File: config.mk
export PLATFORM = ihp-sg13g2
export DESIGN_NAME = regbank_reader
export DESIGN_NICKNAME = d
export VERILOG_FILES = /design/src/rtl/regbank_pkg.sv /design/src/rtl/reader_skid_fifo.sv /design/src/rtl/regbank_reader.sv
export SDC_FILE = /design/constraint.sdc
export NUM_CORES = 1
export LEC_CHECK = 0
export BUFFER_PORTS_ARGS = -buffer_cell sg13g2_buf_4
export CAP_MARGIN = 10
export CORE_AREA = 20 20 359 362
export CTS_BUF_LIST = sg13g2_buf_4 sg13g2_buf_8
export DETAILED_ROUTE_END_ITERATION = 6
export DIE_AREA = 0 0 379 382
export HOLD_SLACK_MARGIN = 0.08
export MAX_ROUTING_LAYER = Metal4
export PLACE_DENSITY_LB_ADDON = 0.08
export SLEW_MARGIN = 20
export SYNTH_ARGS = -nofsm -noshare
export SYNTH_HDL_FRONTEND = slang
export SYNTH_SLANG_ARGS = --single-unit
File: constraint.sdc
create_clock -name clk -period 1.53 [get_ports clk]
set_input_delay 0.153 -clock clk [delete_from_list [all_inputs] [get_ports clk]]
set_output_delay 0.153 -clock clk [all_outputs]
set_load 0.02 [all_outputs]
File: src/rtl/regbank_pkg.sv
// Shared types and constants for the register bank read path.
package regbank_pkg;

  localparam int DEF_NREGS  = 32;
  localparam int DEF_DATA_W = 32;
  localparam int DEF_ADDR_W = 5;

  // Response buffer depth and its occupancy encodings.
  localparam int BUF_DEPTH = 2;

  typedef enum logic [1:0] {
    EMPTY = 2'd0,
    ONE   = 2'd1,
    FULL  = 2'd2
  } buf_cnt_e;

  // One buffered read response at the default widths.
  typedef struct packed {
    logic [DEF_ADDR_W-1:0] addr;
    logic [DEF_DATA_W-1:0] data;
    logic                  err;
  } rd_entry_t;

endpackage

File: src/rtl/reader_skid_fifo.sv
// Two-entry skid FIFO holding read responses. Entry 0 is always the head.
// Push is never presented while FULL; the caller gates it with count.
module reader_skid_fifo
  import regbank_pkg::*;
#(
  parameter type entry_t = rd_entry_t
) (
  input  logic     clk,
  input  logic     rst_n,
  input  logic     push,
  input  entry_t   push_entry,
  input  logic     pop,
  output entry_t   head,
  output buf_cnt_e count
);

  buf_cnt_e cnt_q, cnt_d;
  entry_t   ent_q [BUF_DEPTH];
  entry_t   ent_d [BUF_DEPTH];

  assign head  = ent_q[0];
  assign count = cnt_q;

  // Occupancy transitions and entry movement for push/pop combinations.
  always_comb begin
    cnt_d = cnt_q;
    ent_d = ent_q;
    case (cnt_q)
      EMPTY: begin
        if (push) begin
          ent_d[0] = push_entry;
          cnt_d    = ONE;
        end
      end
      ONE: begin
        if (push && pop) begin
          // Head leaves and the new entry takes its place in the same edge.
          ent_d[0] = push_entry;
        end else if (push) begin
          ent_d[1] = push_entry;
          cnt_d    = FULL;
        end else if (pop) begin
          cnt_d = EMPTY;
        end
      end
      FULL: begin
        if (pop) begin
          ent_d[0] = ent_q[1];
          cnt_d    = ONE;
        end
      end
      default: cnt_d = EMPTY;
    endcase
  end

  // State register; reset discards any buffered responses.
  always_ff @(posedge clk or negedge rst_n) begin
    if (!rst_n) begin
      cnt_q <= EMPTY;
      for (int i = 0; i < BUF_DEPTH; i++) ent_q[i] <= '0;
    end else begin
      cnt_q <= cnt_d;
      ent_q <= ent_d;
    end
  end

endmodule

File: src/rtl/regbank_reader.sv
// Read port of the flip-flop register bank: samples the flattened bank on a
// request handshake, forwards a same-cycle write, flags out-of-range
// addresses, and returns responses through a 2-entry skid FIFO.
// Optional: define REGBANK_ZERO_REG_EN to hard-wire register 0 to zero.
// ADDR_W must be wide enough to address every register (2^ADDR_W >= NREGS).
module regbank_reader
  import regbank_pkg::*;
#(
  parameter int NREGS  = DEF_NREGS,
  parameter int DATA_W = DEF_DATA_W,
  parameter int ADDR_W = DEF_ADDR_W
) (
  input  logic                    clk,
  input  logic                    rst_n,
  input  logic [NREGS*DATA_W-1:0] regs_flat,
  input  logic                    wr_en,
  input  logic [ADDR_W-1:0]       wr_addr,
  input  logic [DATA_W-1:0]       wr_data,
  input  logic                    req_valid,
  output logic                    req_ready,
  input  logic [ADDR_W-1:0]       req_addr,
  output logic                    rsp_valid,
  input  logic                    rsp_ready,
  output logic [DATA_W-1:0]       rsp_data,
  output logic [ADDR_W-1:0]       rsp_addr,
  output logic                    rsp_err
);

  typedef struct packed {
    logic [ADDR_W-1:0] addr;
    logic [DATA_W-1:0] data;
    logic              err;
  } entry_t;

  entry_t      samp;
  entry_t      head;
  buf_cnt_e    count;
  logic        push;
  logic        pop;
  logic        in_range;
  logic [DATA_W-1:0] bank_rd;

  // Handshake terms depend only on the registered occupancy.
  assign req_ready = (count != FULL);
  assign rsp_valid = (count != EMPTY);
  assign push      = req_valid & req_ready;
  assign pop       = rsp_valid & rsp_ready;
  assign in_range  = (int'(req_addr) < NREGS);

  // Register select from the flattened bank.
  always_comb begin
    bank_rd = '0;
    for (int i = 0; i < NREGS; i++)
      if (int'(req_addr) == i) bank_rd = regs_flat[i*DATA_W +: DATA_W];
  end

  // Build the response captured on accept: range check, zero register,
  // then same-cycle write forwarding, then the bank value.
  always_comb begin
    samp      = '0;
    samp.addr = req_addr;
    if (!in_range) begin
      samp.err = 1'b1;
`ifdef REGBANK_ZERO_REG_EN
    end else if (req_addr == '0) begin
      samp.data = '0;
`endif
    end else if (wr_en && (wr_addr == req_addr)) begin
      samp.data = wr_data;
    end else begin
      samp.data = bank_rd;
    end
  end

  reader_skid_fifo #(
    .entry_t (entry_t)
  ) u_fifo (
    .clk        (clk),
    .rst_n      (rst_n),
    .push       (push),
    .push_entry (samp),
    .pop        (pop),
    .head       (head),
    .count      (count)
  );

  assign rsp_data = head.data;
  assign rsp_addr = head.addr;
  assign rsp_err  = head.err;

endmodule

==> flow_summary.ini, run 1 <==
[floorplanning]
die_area_um2 = 144800
io_pins = 1111
initial_utilization_pct = 18.53
nWellTaps = 0
die_h_um = 382
coreArea_um2 = 113800
num_rows = 89
die_w_um = 379

[finish]
antenna_cells = 0
fillers = 7481
drive_gt1_share_pct = 51.81
final_nets = 4329
multiInputGateArea_um2 = 13850
final_cell_area_um2 = 45010
area_delta_synth_final_pct = 113.4
seq_area_um2 = 3723
final_cell_mix = 1,221 x buf_4, 394 x a22oi_1, 286 x buf_1
final_common_cell = buf_4

[sta]
period_share_pct = 119.3
post-route-min-period_ns = 1.825
slew_violations = 0
drv_fanout = 1
worstMarginPinSlew_ns = 0.5509
relSlewSlack_pct = 78.03
tns_ns = -6.916
holdWs_ns = 0.1393
setup_ws_ns = -0.2953
finClkSkew_ns = 0.01007
finalSetupViolCount = 57
rsz0062_at_grt = yes
max_freq_mhz = 547.8
hold_viol = 0

[grt]
grt_pass1_vias = 22340
grt_max_degree = 17
grt_overflow_total = 0
grt_use_total_pct = 25.10
grt_pass1_wl_mm = 264.9
antenna_found_initial = 0

[placed_design]
placed_area_um2 = 40340
place_congestion = 0.8696
io_buffers = 1109
place_ws_ns = -0.8721
hpwl_mm = 190.6

[worst_setup_path]
cp-endpoint = u_fifo.ent_q[11]
start_kind = input port
crit_required_ns = 1.65
worst_path_max_delay_cell = nand4_1
path_max_fanout = 8
end_kind = flip-flop
crit_family = simple AND/OR/NAND/NOR gates
cp_data_arrival_time_ns = 1.94
cp-startpoint = req_addr[2]
cp_slowest_stage_delay_ns = 0.56
crit_top_cell = buf_16
r2r_start = u_fifo.count[1]
cp_num_cells = 12
reg2reg_slack_ns = 0.15
reg2reg_to = u_fifo.head[19]
crit_chain = buf_16 -> buf_16 -> nand3b_1 -> buf_2 -> nor2_2 -> buf_8 -> buf_16 -> a22oi_1 -> nand4_1 -> nor4_2 -> buf_2 -> o21ai_1
critPathBufInv = 6
reg2reg_depth = 8
crit_type = input port to flip-flop

[route]
vias = 22190
vias_per_cell = 6.805
drtIter0Drc = 1949
wl_per_cell_um = 64.81
wl_mm = 211.3
drc = 0
dr.pass1.iters = 5
ant_nets = 0

[status]
status = finished, violations left
violations = max-fanout violations, negative setup slack

[job]
drv_cap = 0

[synthesis]
synth_ff_type = dfrbpq_1
synth_top_area_cell = a22oi_1
synth_nets = 2683
synth_warnings = 1
ys_seq_elements = 76
netlist_instances = 1612
ys_top_cells_by_area = a22oi_1 20%, dfrbpq_1 18%, o21ai_1 6.7%
synth_top_area_share_pct = 20.28
avgSynthCellArea_um2 = 13.08
ys_seq_area_share_pct = 17.66
syn_area_um2 = 21090
synth.distinct_cells = 39

[power_and_ir_drop]
p_leak_nw = 4757
irDropWorstVdd_v = 0.02995
p_sw_share_pct = 30.17
p_clk_share_pct = 13.3
power.internal_mw = 7.403
combPwrFrac_pct = 49.1
power_density_nw_per_um2 = 235.7
finalPower_mw = 10.61
p_sw_mw = 3.200
share_seq_of_total_power_pct = 37.6

[clocking]
cts.clk_slew.worst_paths_ns = 0.03
htreeDepth = 4
clkLatencyLatePin_ns = 0.25
cts.sinks = 76
cts_tree = done
cts_root_buf = buf_8
cts_made_buffers = 17
clock_path_buffers = 2

[hold_path]
hold_path.class = input port to async pin
[Yosys cell counts, types with 2 or more instances]
master and n:
nand2b_1 29, and4_1 16, o21ai_1 156, nor2_1 50, mux2_1 63, buf_8 44, nor3_2 4, and2_1 42
nor2b_1 14, buf_1 63, nand3_1 45, and3_1 49, nor3_1 37, inv_1 43, nor4_2 2, buf_16 19
a21o_1 4, buf_4 85, nor2_2 9, buf_2 25, a22oi_1 394, xor2_1 4, inv_2 2, or2_1 6
nand4_1 115, nor4_1 44, nand3b_1 23, a221oi_1 17, or3_1 2, a21oi_1 29, dfrbpq_1 76, nand2_1 94
[final cells by class]
type                    count  area share (%)
clock buffers              17          0.8908
repair buffers           1863           59.43
tie cells                   1         0.01612
inverters                  45          0.5684
multi-input cells        1254           30.77
clock inverters             4         0.04837
flip-flops and latches     76           8.272
[power groups by stage]
stage	registers [mW]	logic, mW	clock network [mW]
2_1_floorplan	3.85	1.73	0
3_3_place_gp	4.02	4.74	0
3_5_place_dp	4.02	4.75	0
4_1_cts	4.00	5.07	1.41
5_1_grt	4.06	5.51	1.51
6_report	3.99	5.21	1.41
[what timing repair did]
action / in CTS / in global routing
hold buffers: 1 / 0
endpoints found under the hold margin: 1 / 0
pin swaps: 182 / 128
endpoints found under the setup margin: 64 / 65
resized for setup: 260 / 119
gates cloned: 0 / 0
setup buffers: 128 / 43
[per-layer routing]
metal   share of wire (%)  GRT usage [%]  vias to the layer above  wire length, um
Metal4                6.1          1.218                        0            12910
Metal2                 44          39.61                    11290            93200
Metal3                 50          32.66                     1304           105200
Metal1                  -              -                     9595                -
Metal5                  0              -                        -                0
[flip-flops by register name, indices dropped and copies added (netlist names)]
name and count:
u_fifo.count 2, u_fifo.ent_q 37, u_fifo.head 37
[cell families after synthesis]
kind of cell	Yosys count	synth area share, %
AOI/OAI and AO/OA	600	29.65
and+or+nand+nor	585	27.41
buffers and inverters	281	19.29
DFF	76	17.66
muxes	64	5.604
xor gates and xnor gates	5	0.3443
other	1	0.03443
[per-stage QoR]
step | utilization (%) | instances
4_1_cts | 38.62 | 3234
5_1_grt | 39.54 | 3260
3_5_place_dp | 35.44 | 3099
3_3_place_gp | 35.44 | 3099
2_1_floorplan | - | 1612
6_report | 39.54 | 3260
[worst reg2reg max path, stage by stage, from the launching register on]
cell and delay (ns):
dfrbpq_1 0.21, nand2b_1 0.13, a21oi_1 0.12, a21oi_1 0.09, nor2_1 0.15, buf_8 0.13, buf_1 0.22, o21ai_1 0.10
o21ai_1 0.11
[worst min-delay path by stage]
stage,from,end,slack [ns],cells after the start
2_1_floorplan,rst_n,u_fifo.count[0],0.25,0
3_3_place_gp,u_fifo.ent_q[10],u_fifo.ent_q[10],0.27,2
3_5_place_dp,u_fifo.ent_q[15],u_fifo.ent_q[15],0.28,2
4_1_cts,rst_n,u_fifo.ent_q[20],0.12,1
5_1_grt,rst_n,u_fifo.head[20],0.11,1
6_report,rst_n,u_fifo.head[20],0.14,1
Note: power is estimated with default switching activity, not from simulation.
==> run 2, diff against run 1 <==
--- a/config.mk
+++ b/config.mk
@@ -14,6 +14,7 @@
 export HOLD_SLACK_MARGIN = 0.08
 export MAX_ROUTING_LAYER = Metal4
 export PLACE_DENSITY_LB_ADDON = 0.08
+export REMOVE_ABC_BUFFERS = 1
 export SLEW_MARGIN = 20
 export SYNTH_ARGS = -nofsm -noshare
 export SYNTH_HDL_FRONTEND = slang
==> run 2 against run 1 <==
  * Die area did not move
  * Core utilization fell by 2.1 points
  * Setup slack improved by 0.13 ns
  * Critical path depth increased by 1
  * Worst hold slack got worse by 0.0020 ns
  * Critical path type unchanged
  * The flow still finishes with violations (max-fanout violations, negative setup slack)
==> flow_summary.ini, run 2 (synthesized netlist as in run 1, its figures left out) <==
[floorplanning]
nWellTaps = 0
die_area_um2 = 144800
die_h_um = 382
io_pins = 1111
coreArea_um2 = 113800
die_w_um = 379
num_rows = 89
initial_utilization_pct = 18.53

[route]
vias_per_cell = 6.638
dr.pass1.iters = 5
drtIter0Drc = 1760
vias = 20900
ant_nets = 0
drc = 0
wl_mm = 196.9
wl_per_cell_um = 62.54

[sta]
slew_violations = 0
period_share_pct = 111.0
rsz0062_at_grt = yes
worstMarginPinSlew_ns = 0.4448
finClkSkew_ns = 0.004567
relSlewSlack_pct = 82.26
max_freq_mhz = 588.9
finalSetupViolCount = 13
setup_ws_ns = -0.1679
post-route-min-period_ns = 1.698
hold_viol = 0
drv_fanout = 1
holdWs_ns = 0.1372

[hold_path]
hold_path.class = input port to async pin

[worst_setup_path]
path_max_fanout = 6
r2r_start = u_fifo.count[1]
cp_data_arrival_time_ns = 1.82
cp-startpoint = req_addr[3]
reg2reg_slack_ns = 0.09
crit_required_ns = 1.65
start_kind = input port
crit_type = input port to flip-flop
end_kind = flip-flop

[clocking]
clock_path_buffers = 2
cts.clk_slew.worst_paths_ns = 0.03
cts_tree = done
htreeDepth = 4
cts_made_buffers = 17
cts.sinks = 76
cts_root_buf = buf_8
clkLatencyLatePin_ns = 0.25

[grt]
grt_max_degree = 17
grt_pass1_vias = 21610
grt_overflow_total = 0
grt_use_total_pct = 23.36
antenna_found_initial = 0
grt_pass1_wl_mm = 248.6

[power_and_ir_drop]
power_density_nw_per_um2 = 243.0
finalPower_mw = 10.35
irDropWorstVdd_v = 0.01050
p_leak_nw = 4858
share_seq_of_total_power_pct = 38.4
combPwrFrac_pct = 47.2
p_sw_mw = 3.141
p_sw_share_pct = 30.34
power.internal_mw = 7.208
p_clk_share_pct = 14.4

[finish]
seq_area_um2 = 3723
antenna_cells = 0
final_nets = 4217
final_cell_mix = 1,186 x buf_4, 394 x a22oi_1, 258 x buf_1
multiInputGateArea_um2 = 13680
drive_gt1_share_pct = 50.16
fillers = 7615
final_cell_count_no_fill = 3148
final_common_cell = buf_4
area_delta_synth_final_pct = 102.1

[status]
status = finished, violations left
violations = max-fanout violations, negative setup slack

[placed_design]
place_congestion = 0.8328
hpwl_mm = 175.1
io_buffers = 1109
dp.cells = 3075

[job]
drv_cap = 0
run 2: area by class of cell:
type | instances | area share [%]
Inverter | 45 | 0.5833
Tie cell | 1 | 0.01703
Sequential cell | 76 | 8.736
Timing Repair Buffer | 1751 | 57.57
Clock buffer | 17 | 0.9409
Clock inverter | 4 | 0.05109
Multi-Input combinational cell | 1254 | 32.10
run 2: critical path, stage by stage:
cell	delay, ns
buf_16	0.06
buf_16	0.07
buf_8	0.07
nand2_2	0.04
buf_2	0.08
nor2_2	0.05
buf_8	0.09
a221oi_1	0.25
nand4_1	0.45
buf_4	0.18
nor4_2	0.15
buf_2	0.12
o21ai_1	0.05
run 2: metal layers:
metal / track usage [%] / up-vias / wire, um
Metal1: - / 9379 / -
Metal2: 37.64 / 10630 / 90700
Metal3: 30.44 / 885 / 98240
Metal4: 0.2959 / 0 / 7952
Metal5: - / - / 0
run 2: per-stage QoR:
stage	setup slack (ns)	setup TNS [ns]	instance area, um2	utilization, %
after floorplan	-0.7494	-37.76	17270	-
after global placement	-0.6046	-23.29	40860	35.89
after detailed placement	-0.6354	-24.39	40860	35.89
after CTS	-0.1182	-0.3571	42060	36.95
after global routing	-0.1997	-1.702	42620	37.44
final	-0.1679	-0.6924	42620	37.44
run 2: power by group through the flow:
stage / Clock (mW) / Sequential [mW] / Combinational [mW]
2_1_floorplan: 0 / 4.07 / 1.07
3_3_place_gp: 0 / 3.98 / 4.67
3_5_place_dp: 0 / 4.00 / 4.70
4_1_cts: 1.48 / 3.97 / 4.79
5_1_grt: 1.57 / 4.02 / 5.16
6_report: 1.49 / 3.98 / 4.89
run 2: timing repair:
action | in CTS | in global routing
pin swaps | 40 | 50
setup endpoints to repair | 53 | 64
gates resized for setup | 51 | 70
hold buffers | 1 | 0
endpoints found under the hold margin | 1 | 0
gates cloned | 0 | 0
setup buffers | 39 | 22
run 2: worst paths after layout:
path	depth (start not counted)	to
worst max-delay path	13	u_fifo.head[2]
worst min-delay path	1	u_fifo.head[8]
worst max register to register	8	u_fifo.head[13]
worst min register to register	2	u_fifo.ent_q[23]
max in group asynchronous	3	u_fifo.head[37]
min in group clk	3	u_fifo.head[19]
==> run 3, diff against run 2 <==
--- a/config.mk
+++ b/config.mk
@@ -7,15 +7,16 @@
 export LEC_CHECK = 0
 export BUFFER_PORTS_ARGS = -buffer_cell sg13g2_buf_4
 export CAP_MARGIN = 10
-export CORE_AREA = 20 20 359 362
+export CORE_AREA = 20 20 356 359
 export CTS_BUF_LIST = sg13g2_buf_4 sg13g2_buf_8
 export DETAILED_ROUTE_END_ITERATION = 6
-export DIE_AREA = 0 0 379 382
+export DIE_AREA = 0 0 376 379
 export HOLD_SLACK_MARGIN = 0.08
 export MAX_ROUTING_LAYER = Metal4
-export PLACE_DENSITY_LB_ADDON = 0.08
+export PLACE_DENSITY = 0.53
 export REMOVE_ABC_BUFFERS = 1
 export SLEW_MARGIN = 20
 export SYNTH_ARGS = -nofsm -noshare
 export SYNTH_HDL_FRONTEND = slang
+export SYNTH_HIERARCHICAL = 1
 export SYNTH_SLANG_ARGS = --single-unit
==> run 3 against run 2 <==
  * The run still ends with max-fanout violations, negative setup slack unresolved
  * Cell count is 3.8% higher
  * Sequential share of layout area is 0.16 points lower
  * Sequential cell count is 2 higher
  * Die area is 1.6% lower
  * Fmax is 8.8% lower
  * Worst hold slack better by 0.037 ns
  * Clock power is 3% lower
  * Combinational power is 44% higher
  * Critical path depth is 5 higher
==> flow_summary.ini, run 3 <==
[status]
status = finished, violations left
violations = max-fanout violations, negative setup slack

[sta]
holdWs_ns = 0.1747
rsz0062_at_grt = yes
finalSetupViolCount = 64
setup_ws_ns = -0.3319
period_share_pct = 121.7
finClkSkew_ns = 0.004231
max_freq_mhz = 537.1
worstMarginPinSlew_ns = 0.4243
slew_violations = 0
post-route-min-period_ns = 1.862
hold_viol = 0
relSlewSlack_pct = 83.08
drv_fanout = 1

[floorplanning]
initial_utilization_pct = 18.57
die_w_um = 376
die_h_um = 379
coreArea_um2 = 111600
nWellTaps = 0
io_pins = 1111
num_rows = 88
die_area_um2 = 142500

[route]
dr.pass1.iters = 5
drc = 0
wl_per_cell_um = 67.57
ant_nets = 0
wl_mm = 220.8
vias = 22960
drtIter0Drc = 2726
vias_per_cell = 7.024

[clocking]
clock_path_buffers = 2
cts_made_buffers = 17
hold_buffers = 0
htreeDepth = 4
cts.clk_slew.worst_paths_ns = 0.03
cts.sinks = 78
clkLatencyLatePin_ns = 0.24
cts_root_buf = buf_8
cts_tree = done

[power_and_ir_drop]
p_leak_nw = 4629
finalPower_mw = 13.07
power_density_nw_per_um2 = 293.1
irDropWorstVdd_v = 0.02005
share_seq_of_total_power_pct = 35.2
combPwrFrac_pct = 53.8
p_sw_mw = 4.428
p_sw_share_pct = 33.87
power.internal_mw = 8.641
p_clk_share_pct = 11.0

[worst_setup_path]
reg2reg_to = u_fifo/head[34]
start_kind = input port
r2r_start = u_fifo/count[0]
cp_data_arrival_time_ns = 1.96
reg2reg_slack_ns = 0.04
reg2reg_depth = 8
path_max_fanout = 6
crit_required_ns = 1.63
end_kind = flip-flop
crit_type = input port to flip-flop

[hold_path]
hold_path.class = input port to async pin

[grt]
grt_overflow_total = 0
grt_pass1_wl_mm = 275.4
grt_use_total_pct = 26.72
grt_max_degree = 17
grt_pass1_vias = 22630
antenna_found_initial = 1

[synthesis]
synth.top_cells.by_count = 433 x a22oi_1, 119 x mux2_1, 95 x nor2_1, 92 x nand2_1, 82 x inv_1
synth.distinct_cells = 38
ys_top_cells_by_area = a22oi_1 23%, dfrbpq_1 18%, mux2_1 10%
synth_top_area_share_pct = 22.68
netlist_instances = 1633
synth_warnings = 4
synth_top_area_cell = a22oi_1
synth_ff_type = dfrbpq_1
synth_most_common_cell = a22oi_1
avgSynthCellArea_um2 = 12.69
ys_seq_area_share_pct = 18.45
ys_seq_elements = 78
syn_area_um2 = 20730

[placed_design]
place_ws_ns = -0.9301
place_congestion = 0.8697
hpwl_mm = 200.7
io_buffers = 1110

[finish]
final_core_util_pct = 39.96
area_delta_synth_final_pct = 115.2
final_nets = 4338
final_common_cell = buf_4
final_cell_mix = 1,188 x buf_4, 433 x a22oi_1, 313 x buf_1
drive_gt1_share_pct = 50.29

[job]
drv_cap = 0
-- run 3: cell count changes after synthesis, sizes merged, moves of 12 or more --
cell,before,now
nand4,115,65
o21ai,156,27
a22oi,394,433
and2,42,24
a21oi,29,60
mux2,63,119
nand2b,30,69
inv,45,84
and3,50,16
nor3,41,29
buf,236,207
nor2,59,119
nand3,45,64
a221oi,17,47
-- run 3: final cells by class --
type | count | area [um2]
Clock inverter | 2 | 10.89
Multi-Input combinational cell | 1263 | 14280
Tie cell | 2 | 14.52
Sequential cell | 78 | 3823
Inverter | 84 | 462.7
Timing Repair Buffer | 1821 | 25600
Fill cell | 7320 | 67010
Antenna cell | 1 | 5.443
Clock buffer | 17 | 401.0
-- run 3: metrics by stage --
step,cells,TNS (ns),area [um2]
floorplan,1427,-43.29,18070
global placement,3134,-38.29,41290
detailed placement,3134,-39.05,41290
CTS,3250,-4.217,44040
global route,3268,-15.74,44600
finish,3268,-13.34,44600
-- run 3: cells by family (layout without fill, tap and decap cells) --
kind of cell    Yosys count  count (layout)  share of synthesized area (%)
other cells               1               3                        0.03504
simple gates            566             566                          25.46
flops                    78              78                          18.45
compound gates          573             573                          30.21
xor+xnor                  5               5                         0.3504
buf+inv                 291            1924                          15.08
mux                     119             119                          10.42
-- run 3: worst max-delay path: stages --
cell and delay [ns]:
buf_16 0.06, buf_1 0.11, buf_16 0.10, buf_16 0.06, nand3b_1 0.16, buf_1 0.11, buf_1 0.06, buf_1 0.07
nor2_2 0.12, buf_8 0.11, buf_8 0.09, a22oi_1 0.10, and4_1 0.11, and4_1 0.09, a22oi_1 0.16, nand2b_1 0.12
a21oi_1 0.05, a221oi_1 0.11
-- run 3: power groups by stage --
| stage | Combinational, mW | Clock, mW | Sequential [mW] |
|---|---|---|---|
| detailed placement | 6.58 | 0 | 4.59 |
| finish | 7.03 | 1.44 | 4.60 |
| CTS | 6.79 | 1.43 | 4.57 |
| global placement | 6.52 | 0 | 4.56 |
| global route | 7.35 | 1.53 | 4.65 |
| floorplan | 2.01 | 0 | 4.70 |
-- run 3: layer usage --
metal / global-route usage [%] / vias up / share of wire [%] / wire, um
Metal4: 1.225 / 0 / 6.8 / 14980
Metal5: - / - / 0 / 0
Metal3: 34.35 / 1599 / 49 / 108600
Metal1: - / 9572 / - / -
Metal2: 42.57 / 11790 / 44 / 97200
-- run 3: worst max path at each step --
stage / from / end / slack [ns]
floorplan: u_fifo/count[1] / u_fifo/head[0] / -0.62
global placement: req_addr[0] / u_fifo/head[5] / -0.90
detailed placement: req_addr[0] / u_fifo/head[5] / -0.93
CTS: req_addr[4] / u_fifo/head[19] / -0.27
global route: req_addr[4] / u_fifo/head[22] / -0.38
finish: req_addr[4] / u_fifo/head[15] / -0.33
-- run 3: repair_timing --
action | in CTS | in global routing
endpoints found under the hold margin | 0 | 0
gates cloned | 0 | 0
setup buffers | 116 | 30
setup endpoints to repair | 64 | 72
gates resized for setup | 222 | 66
pin swaps | 159 | 88
